--- config.mk ---
export PLATFORM = asap7
export DESIGN_NAME = regfile_param
export DESIGN_NICKNAME = d
export VERILOG_FILES = /design/src/rtl/regfile_param.sv
export SDC_FILE = /design/constraint.sdc
export NUM_CORES = 1
export LEC_CHECK = 0
export ABC_AREA = 0
export BUFFER_PORTS_ARGS = -buffer_cell BUFx3_ASAP7_75t_R
export CORE_ASPECT_RATIO = 0.8
export CORE_MARGIN = 1.5
export CORE_UTILIZATION = 50
export CORNER = BC
export CTS_BUF_LIST = BUFx8_ASAP7_75t_R
export DETAILED_ROUTE_END_ITERATION = 8
export GPL_TIMING_DRIVEN = 1
export PLACE_DENSITY = 0.68
export SYNTH_ARGS = -nofsm -noshare
export SYNTH_HDL_FRONTEND = slang
export SYNTH_SLANG_ARGS = --single-unit
--- constraint.sdc ---
# times in ps, capacitances in fF
create_clock -name CLK -period 860 [get_ports CLK]
set_clock_uncertainty 20 [all_clocks]
set_input_delay 172 -clock CLK [delete_from_list [all_inputs] [get_ports CLK]]
set_output_delay 172 -clock CLK [all_outputs]
set_load 2 [all_outputs]
--- src/rtl/regfile_param.sv ---
// Parametrised 2-read/1-write register file with byte enables, optional zero
// register, optional write-to-read bypass and a one-entry-per-cycle clear sequencer.
module regfile_param #(
    parameter int WIDTH    = 32,
    parameter int DEPTH    = 32,
    parameter int AW       = $clog2(DEPTH),
    parameter bit ZERO_REG = 1'b1,
    parameter bit BYPASS   = 1'b1
) (
    input  logic               CLK,
    input  logic               RST,
    input  logic [AW-1:0]      ReadReg1,
    input  logic [AW-1:0]      ReadReg2,
    output logic [WIDTH-1:0]   ReadData1,
    output logic [WIDTH-1:0]   ReadData2,
    input  logic [AW-1:0]      WriteReg,
    input  logic [WIDTH-1:0]   WriteData,
    input  logic [WIDTH/8-1:0] WriteMask,
    input  logic               RegWrite,
    output logic               Busy
);
    localparam int NB = WIDTH / 8;

    logic [WIDTH-1:0] regs [DEPTH];
    logic [AW-1:0]    cnt;
    logic             busyQ;
    logic             writeOk;
    logic [WIDTH-1:0] stored1;
    logic [WIDTH-1:0] stored2;

    function automatic logic inRange(input logic [AW-1:0] addr);
        return 32'(addr) < 32'(DEPTH);
    endfunction

    function automatic logic [WIDTH-1:0] mergeBytes(
        input logic [WIDTH-1:0] oldWord,
        input logic [WIDTH-1:0] newWord,
        input logic [NB-1:0]    mask
    );
        logic [WIDTH-1:0] res;
        res = oldWord;
        for (int i = 0; i < NB; i++) begin
            if (mask[i]) res[8*i +: 8] = newWord[8*i +: 8];
        end
        return res;
    endfunction

    function automatic logic [WIDTH-1:0] readSel(
        input logic [AW-1:0]    addr,
        input logic [WIDTH-1:0] stored,
        input logic             busy,
        input logic             wrOk,
        input logic [AW-1:0]    wrAddr,
        input logic [WIDTH-1:0] wrData,
        input logic [NB-1:0]    wrMask
    );
        if (busy || !inRange(addr) || (ZERO_REG && addr == '0)) return '0;
        if (BYPASS && wrOk && wrAddr == addr) return mergeBytes(stored, wrData, wrMask);
        return stored;
    endfunction

    // A write qualifies on address alone; the busy/reset gating is applied at the storage edge.
    assign writeOk = RegWrite && inRange(WriteReg) && !(ZERO_REG && WriteReg == '0);

    always_ff @(posedge CLK) begin
        if (RST) begin
            cnt   <= '0;
            busyQ <= 1'b1;
        end else if (busyQ) begin
            if (32'(cnt) == 32'(DEPTH - 1)) busyQ <= 1'b0;
            else                            cnt   <= cnt + AW'(1);
        end
    end

    // Storage has no reset of its own; the sequencer zeroes it once RST drops.
    always_ff @(posedge CLK) begin
        if (!RST) begin
            if (busyQ)        regs[cnt]      <= '0;
            else if (writeOk) regs[WriteReg] <= mergeBytes(regs[WriteReg], WriteData, WriteMask);
        end
    end

    assign stored1   = regs[ReadReg1];
    assign stored2   = regs[ReadReg2];
    assign ReadData1 = readSel(ReadReg1, stored1, busyQ, writeOk, WriteReg, WriteData, WriteMask);
    assign ReadData2 = readSel(ReadReg2, stored2, busyQ, writeOk, WriteReg, WriteData, WriteMask);
    assign Busy      = busyQ;

endmodule

[Yosys cells after proc, flatten, opt, wreduce, memory -nomap -nowiden]
Memory sizes are Yosys's and may differ from the RTL's.
Cells that the tools add are included.
Widths: inputs -> output; s select.
Word-level totals
  RAM bits: 1024
  input bits: 54
  bits in latches: 0
  logic and storage cells: 77
  ROM bits: 0
  output and inout port bits: 65
  memories kept: 1
  flip-flop bits (word level): 6
Memory list
  regs: words 32, bits a word 32, rd ports 2, clocked after Yosys merged registers in 0, write ports 1, line 24  | logic [WIDTH-1:0] regs [DEPTH];
Cells by class
  divide/modulo/power cells: 0
  reductions and logical operators: 15
  shift-type cells: 0
  bitwise logic cells: 1
  add/sub/neg operators: 1
  mux-type cells: 50
  equal/unequal tests: 7
  order comparisons: 0
  $mul: 0
Operators by type and width (number)
  $mux 32: 9
  $mux 8: 24
  $reduce_or 32->1: 1
  $ne 4x4->1 const B: 4
  $logic_not 5->1: 3
  $mux 1: 15
  $eq 5x5->1: 2
  $reduce_and 2->1: 5
  $add 5x1->5 const B: 1
  $eq 5x5->1 const B: 1
  $mux 5: 1
  $mux 4: 1
  $logic_and 1x1->1: 3
  $logic_or 1x1->1: 2
  $logic_not 1->1: 1
  $not 1->1: 1

[Longest topological paths before layout]
Gate-level depths: netlist of the first run.
  depth in word-level cells: 10
  depth in mapped cells: 11
  depth with buffers taken out: 6

[Worst setup path before layout of the first run]
OpenSTA, ideal clock, no wires.
  path kind: input to output
  start point: in ReadReg2[1]
  end point: out ReadData2[30]
  path slack: 297.4 ps
  data arrival time: 370.6 ps
  path buffers: 3
  stages on the path: 9
  cell sequence: BUFx2 > XNOR2x2 > AND5x1 > AND3x1 > BUFx2 > OR3x1 > BUFx2 > AOI21x1 > OR3x1
Between the ends
  word-level cells in the longest chain between the ends: 6
  elaborated cells on any way between the ends: 12
  classes of those cells: 1 x eq/ne; 7 x mux; 3 x reduce/logical; 1 x memory
RTL lines
  start, declared: line 13  | input logic [AW-1:0] ReadReg2,
  branches (longest 5 deep; another with $mem_v2 32x32)
  $mux 32 *: line 58  | if (BYPASS && wrOk && wrAddr == addr) return mergeBytes(stored, wrData, wrMask);
  end, declared: line 15  | output logic [WIDTH-1:0] ReadData2,
Every way passes the cells marked *. The select of a mux whose other input is x is not followed.

[Worst setup path after layout of the first run]
  start point: in ReadReg1[1]
  end point: out ReadData1[17]
Between the ends
  word-level cells in the longest chain between the ends: 6
  elaborated cells on any way between the ends: 12
  classes of those cells: 1 x eq/ne; 7 x mux; 3 x reduce/logical; 1 x memory
RTL lines
  start, declared: line 12  | input logic [AW-1:0] ReadReg1,
  branches (longest 5 deep; another with $mem_v2 32x32)
  $mux 32 *: line 58
  end, declared: line 14  | output logic [WIDTH-1:0] ReadData1,
Marks and branches as above.

==> results of run 1 <==
-- logic make-up (layout without fill, tap and decap cells) --
family | count (synthesis) | after routing
XOR/XNOR | 11 | 11
buffers and inverters | 1137 | 873
flip-flops | 1030 | 1030
AO/OA/AOI/OAI | 2768 | 2768
AND/OR/NAND/NOR | 2365 | 2365
-- registers in the layout, indices dropped and copies added, names as in the netlist --
signal,flops
cnt,5
regs,1024
Busy,1
-- placed cells by master, fill, tap and decap left out, types with 15 or more instances in the layout --
| cell | netlist | final |
|---|---|---|
| AOI22x1 | 130 | 130 |
| BUFx8 | 0 | 146 |
| AO32x1 | 226 | 226 |
| OA21x2 | 265 | 265 |
| AO22x1 | 144 | 144 |
| BUFx6f | 5 | 36 |
| OR3x2 | 19 | 19 |
| AO222x2 | 30 | 30 |
| AO21x1 | 908 | 904 |
| NOR2x1 | 167 | 164 |
| OAI21x1 | 387 | 387 |
| NAND2x1 | 465 | 465 |
| AND3x1 | 336 | 335 |
| NAND2x2 | 19 | 19 |
| AND2x2 | 744 | 741 |
| AO221x1 | 59 | 59 |
| INVx1 | 420 | 459 |
| DFFHQNx1 | 1030 | 1030 |
| NOR2x2 | 12 | 15 |
| BUFx3 | 80 | 208 |
| OR3x1 | 512 | 512 |
| OR2x2 | 62 | 62 |
| AOI21x1 | 258 | 258 |
| AOI221x1 | 34 | 34 |
| OA211x2 | 304 | 304 |
-- critical path: cells and delay by family --
family	cells	cell delay, ps
buffers and inverters	4	112
and+or+nand+nor	1	64
AOI/OAI and AO/OA	4	129
-- cell type report --
cell class	count	area, um2
Fill cell	8854	870.2
Sequential cell	1030	300.3
Clock buffer	146	25.54
Multi-Input combinational cell	5144	519.4
Tap cell	348	10.15
Clock inverter	60	2.974
Inverter	420	18.46
Timing Repair Buffer	247	24.20
-- power by group through the flow --
stage | logic (mW) | clock network [mW] | registers [mW]
6_report | 0.817 | 1.47 | 2.19
2_1_floorplan | 0.696 | 0 | 2.23
3_3_place_gp | 0.792 | 0 | 2.24
4_1_cts | 0.798 | 1.46 | 2.19
3_5_place_dp | 0.796 | 0 | 2.24
5_1_grt | 0.836 | 1.52 | 2.20
-- worst min-delay path by stage --
stage	start	depth (start not counted)	to
finish	regs[4][4]	1	regs[4][4]
global placement	regs[6][3]	1	regs[6][3]
detailed placement	regs[18][2]	1	regs[18][2]
CTS	regs[18][2]	1	regs[18][2]
floorplan	regs[2][3]	1	regs[2][3]
global route	regs[18][5]	1	regs[18][5]
-- metal layers --
metal  GRT usage  wire length, um  vias to the layer above
M3        0.3138            13380                     7279
M7     0.0002971                5                        -
M5       0.03669             1081                       18
M4       0.06156             5080                      754
M2        0.3895             9864                    40590
M6     0.0001778               12                        4
M1             -                -                    25200
==> flow_summary.yaml, run 1 <==
run_status:
  status: "complete, no violations"
power_and_ir_drop:
  pwr-share-comb: 0.182
  p_int_mw: 3.223
  ir_drop_uv: 1536
  pwr-share-clk: 0.329
  leakagePower_nw: 602.3
  switching_share: 0.2803
  p_total_mw: 4.479
  cellPowerDensity_nw_per_um2: 4970
  pwr-share-seq: 0.489
  p_switching_mw: 1.256
floorplan:
  core_area_um2: 1771
  die_h_um: 40.77
  rows: 139
  die_w_um: 50.22
  initial_core_util: 0.5035
  die_area_um2: 2048
  io_pins: 119
clock_tree:
  cts_tree: "built"
  cts_hold_buf: 0
  cts_root_buf: "BUFx8"
  postCtsSetupBuffers: 0
  clk_latency_ps: 82
  cts_resized: 0
  clock_sinks: 1030
  cts.htree.levels: 3
  cts.clk_slew.worst_paths_ps: 12
  numCtsBuffers: 120
  cts_buffer_depth: 3
route:
  route.detailed.drc: 0
  drtPass1Iterations: 7
  drt_wl_total_mm: 29.42
  vias: 73840
  via_per_inst: 9.985
  wl_per_cell_um: 3.979
  drt_iter0_markers: 2124
  ant_nets: 0
sta:
  fmax_mhz: 1307
  holdWs_ps: 15.19
  period_minus_slack_ps: 765.0
  fin_crit_sh: 0.8895
  rsz0062_at_grt: "false"
  hold_viol_final: 0
  worstMarginPinSlew_ps: 298.5
  tns_ps: 0
  fin_ws_ps: 95.00
  setup_viol: 0
  relSlewSlack: 0.06707
  slew_viol_final: 0
yosys:
  synth_area_leader_cell: "DFFHQNx1"
  async_flop_share: 0
  synth.ff_latch_count: 1030
  synth_cell_types: 39
  synth_simple_gate_area_share: 0.2362
  syn_area_um2: 891.8
  yosys.area.top_type_share: 0.3368
  synthesis.nets: 7365
  synth.top_cells.by_area: "DFFHQNx1 (34%), AO21x1 (8.9%), AND2x2 (7.3%), BUFx2 (5.1%), OAI21x1 (5.1%)"
  synth_ff_type: "DFFHQNx1"
  yosysMostFrequentCell: "DFFHQNx1"
  synthCells: 7311
  ys_warn_count: 1
  ys_seq_area_frac: 0.3368
  synth-compound-area-share: 0.3437
  syn_area_per_cell_um2: 0.1220
  synth_common_cells: "DFFHQNx1 (1,030), AO21x1 (908), AND2x2 (744)"
  synth_comb_area_leader: "compound AO/OA/AOI/OAI gates"
  synthAdderAreaFrac: 0
  synth_xor_xnor_area_share: 0.001978
hold_path:
  min_path_type: "reg -> reg"
finish:
  area_growth_pct: 1.040
  finalInstanceArea_um2: 901.1
  final_cells: 7395
  final_nets: 7017
  finish.utilization: 0.5087
  diodes: 0
  post_route_cells_drive_above_1_share: 0.2700
global_routing:
  grt_pass1_wl_mm: 40.72
  grt-ovfl-total: 0
  grt_max_degree: 123
  grt_usage: 0.1638
  grt_pass1_vias: 60400
run:
  maxCapViolations: 0
setup_path:
  reg2reg_to: "regs[0][21]"
  max_stage_delay_ps: 65
  cp-start-kind: "input port"
  crit_type: "in -> out"
  path_max_fanout: 52
  crit_start: "ReadReg1[1]"
  worstReg2RegStart: "Busy"
  cpMaxStageDelayCell: "AO222x2"
  r2r_cells: 7
  cp_data_required_time_ps: 668
  cpMostUsedCell: "BUFx3"
  crit_path_cell_trace: "BUFx3 > BUFx3 > AND2x2 > BUFx6f > AO222x2 > AOI21x1 > AO221x1 > AO221x1 > BUFx3"
  worst_setup_path_end_kind: "output port"
  arrival_ps: 573
  endpoint: "ReadData1[17]"
  reg2reg_slack_ps: 366
placed_design:
  dp_hpwl_mm: 18.81
  dpl-instance-area_um2: 872.2
  place_ws_ps: 143.0
  gp_congestion: 0.6269
  portBuffers: 118
  place_inst: 7188
Note: power is estimated with default switching activity, not from simulation.
==> run 2, diff against run 1 <==
--- a/config.mk
+++ b/config.mk
@@ -8,13 +8,12 @@
 export ABC_AREA = 0
 export BUFFER_PORTS_ARGS = -buffer_cell BUFx3_ASAP7_75t_R
 export CORE_ASPECT_RATIO = 0.8
-export CORE_MARGIN = 1.5
-export CORE_UTILIZATION = 50
+export CORE_UTILIZATION = 58
 export CORNER = BC
 export CTS_BUF_LIST = BUFx8_ASAP7_75t_R
 export DETAILED_ROUTE_END_ITERATION = 8
 export GPL_TIMING_DRIVEN = 1
-export PLACE_DENSITY = 0.68
+export PLACE_DENSITY = 0.8
 export SYNTH_ARGS = -nofsm -noshare
 export SYNTH_HDL_FRONTEND = slang
 export SYNTH_SLANG_ARGS = --single-unit
==> constraint.sdc (replaced) <==
# times in ps, capacitances in fF
create_clock -name CLK -period 620 [get_ports CLK]
set_clock_uncertainty 20 [all_clocks]
set_input_delay 124 -clock CLK [delete_from_list [all_inputs] [get_ports CLK]]
set_output_delay 124 -clock CLK [all_outputs]
set_load 2 [all_outputs]
==> flow_summary.yaml, run 2 (synthesized netlist as in run 1, its figures left out) <==
setup_path:
  reg2reg_to: "regs[24][1]"
  r2r_cells: 7
  cpMostUsedCell: "AO221x1"
  arrival_ps: 540
  crit_path_cell_trace: "BUFx12 > BUFx6f > AND2x2 > AO21x1 > AO222x2 > AOI21x1 > AO221x1 > AO221x1 > BUFx3"
  crit_type: "in -> out"
  cpMaxStageDelayCell: "BUFx6f"
  max_stage_delay_ps: 75
  worstReg2RegStart: "Busy"
  reg2reg_slack_ps: 147
  cp_data_required_time_ps: 476
  path_max_fanout: 97
  worst_setup_path_end_kind: "output port"
  cp-start-kind: "input port"
finish:
  area_growth_pct: 1.994
  diodes: 0
  largest_register_ffs: 1024
  final_common_cell: "DFFHQNx1"
  layout_common_cells: "DFFHQNx1 (1,030), AO21x1 (904), AND2x2 (742), OR3x1 (512), NAND2x1 (463)"
  finalInstanceArea_um2: 909.6
  top_register: "regs"
  post_route_cells_drive_above_1_share: 0.2790
  final_nets: 7080
clock_tree:
  clock_sinks: 1030
  numCtsBuffers: 117
  clk_latency_ps: 84
  cts.htree.levels: 3
  cts_hold_buf: 0
  cts_tree: "built"
  cts_root_buf: "BUFx8"
  cts_buffer_depth: 3
  cts.clk_slew.worst_paths_ps: 12
run_status:
  violations: "max-slew violations, negative setup slack"
  status: "complete, but fails checks"
route:
  wl_per_cell_um: 3.694
  m3_length_mm: 12.24
  drtPass1Iterations: 8
  drt_iter0_markers: 2289
  drt_wl_total_mm: 27.49
  dr.max_layer_used: "M7"
  route.detailed.drc: 0
  wl_m4_mm: 5.716
  routedLengthm2_mm: 8.087
  ant_nets: 0
  via_per_inst: 9.918
  vias: 73810
placed_design:
  portBuffers: 118
  gp_congestion: 0.6385
  dp_hpwl_mm: 18.50
  dpl-instance-area_um2: 878.1
hold_path:
  whs_path_depth: 1
  min_to: "regs[7][0]"
  min_path_type: "reg -> reg"
  min_from: "regs[7][0]"
floorplan:
  io_pins: 119
  core_area_um2: 1525
  die_w_um: 45.84
  die_area_um2: 1699
  die_h_um: 37.07
  initial_core_util: 0.5847
  rows: 129
sta:
  fin_ws_ps: -63.70
  fmax_mhz: 1463
  period_minus_slack_ps: 683.7
  relSlewSlack: -0.4776
  worstMarginPinSlew_ps: 472.8
  hold_viol_final: 0
  tns_ps: -1599
  setup_viol: 33
  holdWs_ps: 15.29
  fin_crit_sh: 1.103
  slew_viol_final: 56
global_routing:
  grt_max_degree: 109
  grt_pass1_wl_mm: 38.96
  grt_pass1_vias: 62530
  grt-ovfl-total: 0
  grt_usage: 0.1855
power_and_ir_drop:
  p_total_mw: 6.296
  ir_drop_uv: 2572
  cellPowerDensity_nw_per_um2: 6921
  leakagePower_nw: 612.1
run:
  maxCapViolations: 0
-- run 2: layout make-up --
cell class              count  area [um2]
fillers                  7538       615.7
multi-input cells        5144       519.8
flip-flops and latches   1030       300.3
repair buffers            312       31.07
clock buffers             157       27.47
inverters                 420       18.60
well taps                 323       9.419
clock inverters            55       2.814
repair inverters            1      0.1166
-- run 2: worst max-delay path, delay by kind of cell --
kind                   cells  cell delay (ps)
buffers and inverters      3              112
AND/OR/NAND/NOR            1               29
AO/OA/AOI/OAI              5              105
-- run 2: worst max path at each step --
stage                startpoint  depth (start not counted)  slack (ps)            end
floorplan           ReadReg2[1]                          9         153  ReadData2[30]
global placement    ReadReg1[0]                          9          59  ReadData1[24]
detailed placement  ReadReg1[0]                          9          56  ReadData1[24]
CTS                 ReadReg1[0]                          9          54  ReadData1[24]
global route        ReadReg1[0]                          9         -28  ReadData1[11]
finish              ReadReg1[0]                          9         -64  ReadData1[11]
-- run 2: power breakdown --
part	internal (mW)	switching, mW	leakage (nW)
Clock	1.16	0.960	25.3
Combinational	0.562	0.571	438
Sequential	2.83	0.213	149
-- run 2: what timing repair did --
action,in CTS,in global routing
setup buffers,0,3
endpoints found under the hold margin,0,0
gates resized for setup,0,17
endpoints found under the setup margin,0,32
-- run 2: routing by layer --
metal,up-vias,global-route usage
M7,-,0.0002264
M6,2,0
M5,24,0.05925
M4,1051,0.07696
M3,8562,0.3484
M2,38840,0.4289
M1,25330,-
-- run 2: through the flow --
| step | setup WS, ps | util | std cells |
|---|---|---|---|
| 2_1_floorplan | 153.4 | - | 7311 |
| 3_3_place_gp | 58.73 | 0.5757 | 7225 |
| 3_5_place_dp | 55.55 | 0.5757 | 7225 |
| 4_1_cts | 54.10 | 0.5955 | 7437 |
| 5_1_grt | -28.39 | 0.5963 | 7442 |
| 6_report | -63.70 | 0.5963 | 7442 |
==> run 3, diff against run 2 <==
--- a/config.mk
+++ b/config.mk
@@ -6,12 +6,12 @@
 export NUM_CORES = 1
 export LEC_CHECK = 0
 export ABC_AREA = 0
-export BUFFER_PORTS_ARGS = -buffer_cell BUFx3_ASAP7_75t_R
 export CORE_ASPECT_RATIO = 0.8
-export CORE_UTILIZATION = 58
+export CORE_UTILIZATION = 59
 export CORNER = BC
 export CTS_BUF_LIST = BUFx8_ASAP7_75t_R
 export DETAILED_ROUTE_END_ITERATION = 8
+export DONT_BUFFER_PORTS = 1
 export GPL_TIMING_DRIVEN = 1
 export PLACE_DENSITY = 0.8
 export SYNTH_ARGS = -nofsm -noshare
==> flow_summary.yaml, run 3 (synthesized netlist as in run 1, its figures left out) <==
run_status:
  status: "complete, but fails checks"
  violations: "max-slew violations, negative setup slack"
setup_path:
  arrival_ps: 538
  worstReg2RegStart: "Busy"
  worst_setup_path_end_kind: "output port"
  path_max_fanout: 123
  cp_data_required_time_ps: 476
  crit_type: "in -> out"
  crit_start: "ReadReg2[0]"
  cp-start-kind: "input port"
finish:
  final_common_cell: "DFFHQNx1"
  final_cells: 7300
  area_growth_pct: 1.283
  largest_register_ffs: 1024
  final_nets: 6952
  diodes: 0
  layout_common_cells: "DFFHQNx1 (1,030), AO21x1 (904), AND2x2 (739), OR3x1 (512), NAND2x1 (465)"
  post_route_cells_drive_above_1_share: 0.2652
  top_register: "regs"
global_routing:
  grt_max_degree: 236
  grt-ovfl-total: 0
  grt_usage: 0.1916
  grt_pass1_vias: 60980
  grt_pass1_wl_mm: 39.06
power_and_ir_drop:
  pwr-share-comb: 0.176
  p_switching_mw: 1.689
  p_int_mw: 4.500
  cellPowerDensity_nw_per_um2: 6852
  ir_drop_uv: 3350
  pwr-share-clk: 0.332
  switching_share: 0.2728
  pwr-share-seq: 0.491
  leakagePower_nw: 606.3
clock_tree:
  numCtsBuffers: 115
  cts.clk_slew.worst_paths_ps: 12
  cts_tree: "built"
  cts.htree.levels: 3
  cts_hold_buf: 0
  cts_buffer_depth: 3
  clock_sinks: 1030
  clk_latency_ps: 81
  cts_root_buf: "BUFx8"
sta:
  setup_viol: 15
  hold_viol_final: 0
  tns_ps: -638.0
  worstMarginPinSlew_ps: 443.2
  fin_crit_sh: 1.100
  relSlewSlack: -0.3849
  fmax_mhz: 1466
  fin_ws_ps: -61.96
  slew_viol_final: 59
  period_minus_slack_ps: 682.0
placed_design:
  gp_congestion: 0.6503
  place_inst: 7068
  dp_hpwl_mm: 17.78
  portBuffers: 0
route:
  via_per_inst: 10.17
  wl_per_cell_um: 3.926
  route.detailed.drc: 0
  drt_iter0_markers: 2572
  drt_wl_total_mm: 28.66
  ant_nets: 0
  drtPass1Iterations: 7
  vias: 74250
floorplan:
  die_w_um: 45.47
  die_h_um: 36.77
  io_pins: 119
  initial_core_util: 0.5944
  rows: 128
  die_area_um2: 1672
  core_area_um2: 1500
hold_path:
  min_path_type: "reg -> reg"
  min_from: "regs[22][5]"
run:
  maxCapViolations: 0
==> run 3: cell types whose count changed in the layout (fill, tap and decap cells not counted), moves of 4 or more <==
cell / delta
BUFx12f: +4
BUFx16f: +15
BUFx24: +6
BUFx3: -151
BUFx6f: -4
INVx1: -9
INVx2: +4
==> run 3: cell type report <==
cell class	instances	area, um2
clock buffer	149	26.07
clock inverter	49	2.829
fill	7349	597.2
inverter	420	18.49
multi-input combinational	5144	519.6
sequential	1030	300.3
tap	321	9.360
timing repair buffer	187	26.54
==> run 3: routing by layer <==
layer  part of all wire  wire length [um]  global-route usage  vias to the layer above
M7              0.00045                13           0.0008284                        -
M6               0.0027                76            0.001810                       10
M5                0.048              1386             0.05442                       60
M4                 0.21              6130             0.08385                     1050
M3                 0.45             12850              0.3629                     9017
M2                 0.29              8202              0.4400                    39050
M1                    -                 -                   -                    25070
==> run 3: metrics by stage <==
stage	worst slack [ps]	utilization	power [mW]	hold slack (ps)	instance area [um2]
after global placement	24.11	0.5769	4.133	14.76	865.7
after detailed placement	16.84	0.5769	4.151	14.96	865.7
final	-61.96	0.6020	6.190	15.14	903.3
after floorplan	153.4	-	4.057	14.02	891.8
after global routing	-60.48	0.6020	6.280	15.67	903.3
after CTS	36.47	0.5962	6.104	13.68	894.6
==> run 3: repair_timing <==
| item | CTS | global route |
|---|---|---|
| endpoints found under the setup margin | 0 | 64 |
| setup buffers | 0 | 9 |
| resized for setup | 0 | 26 |
==> run 3: power groups by stage <==
stage               clock network (mW)  registers [mW]  logic, mW
CTS                               2.03            3.04       1.04
finish                            2.06            3.04       1.09
detailed placement                   0            3.12       1.04
global placement                     0            3.11       1.02
global route                      2.11            3.05       1.12
floorplan                            0            3.09      0.966
==> run 3: worst max-delay path: stages <==
cell and delay (ps):
BUFx24 78, BUFx6f 18, BUFx16f 17, AND2x2 31
AO21x1 17, AOI22x1 13, AO32x1 27, AO32x1 19
OR2x2 20
==> run 3: worst paths after layout <==
| path | to | slack [ps] | cells past startpoint |
|---|---|---|---|
| setup reg to reg | regs[23][11] | 182 | 5 |
| hold reg to reg | regs[22][5] | 15 | 1 |
| hold / removal | regs[22][5] | 15 | 1 |
| setup / recovery | ReadData2[10] | -62 | 9 |
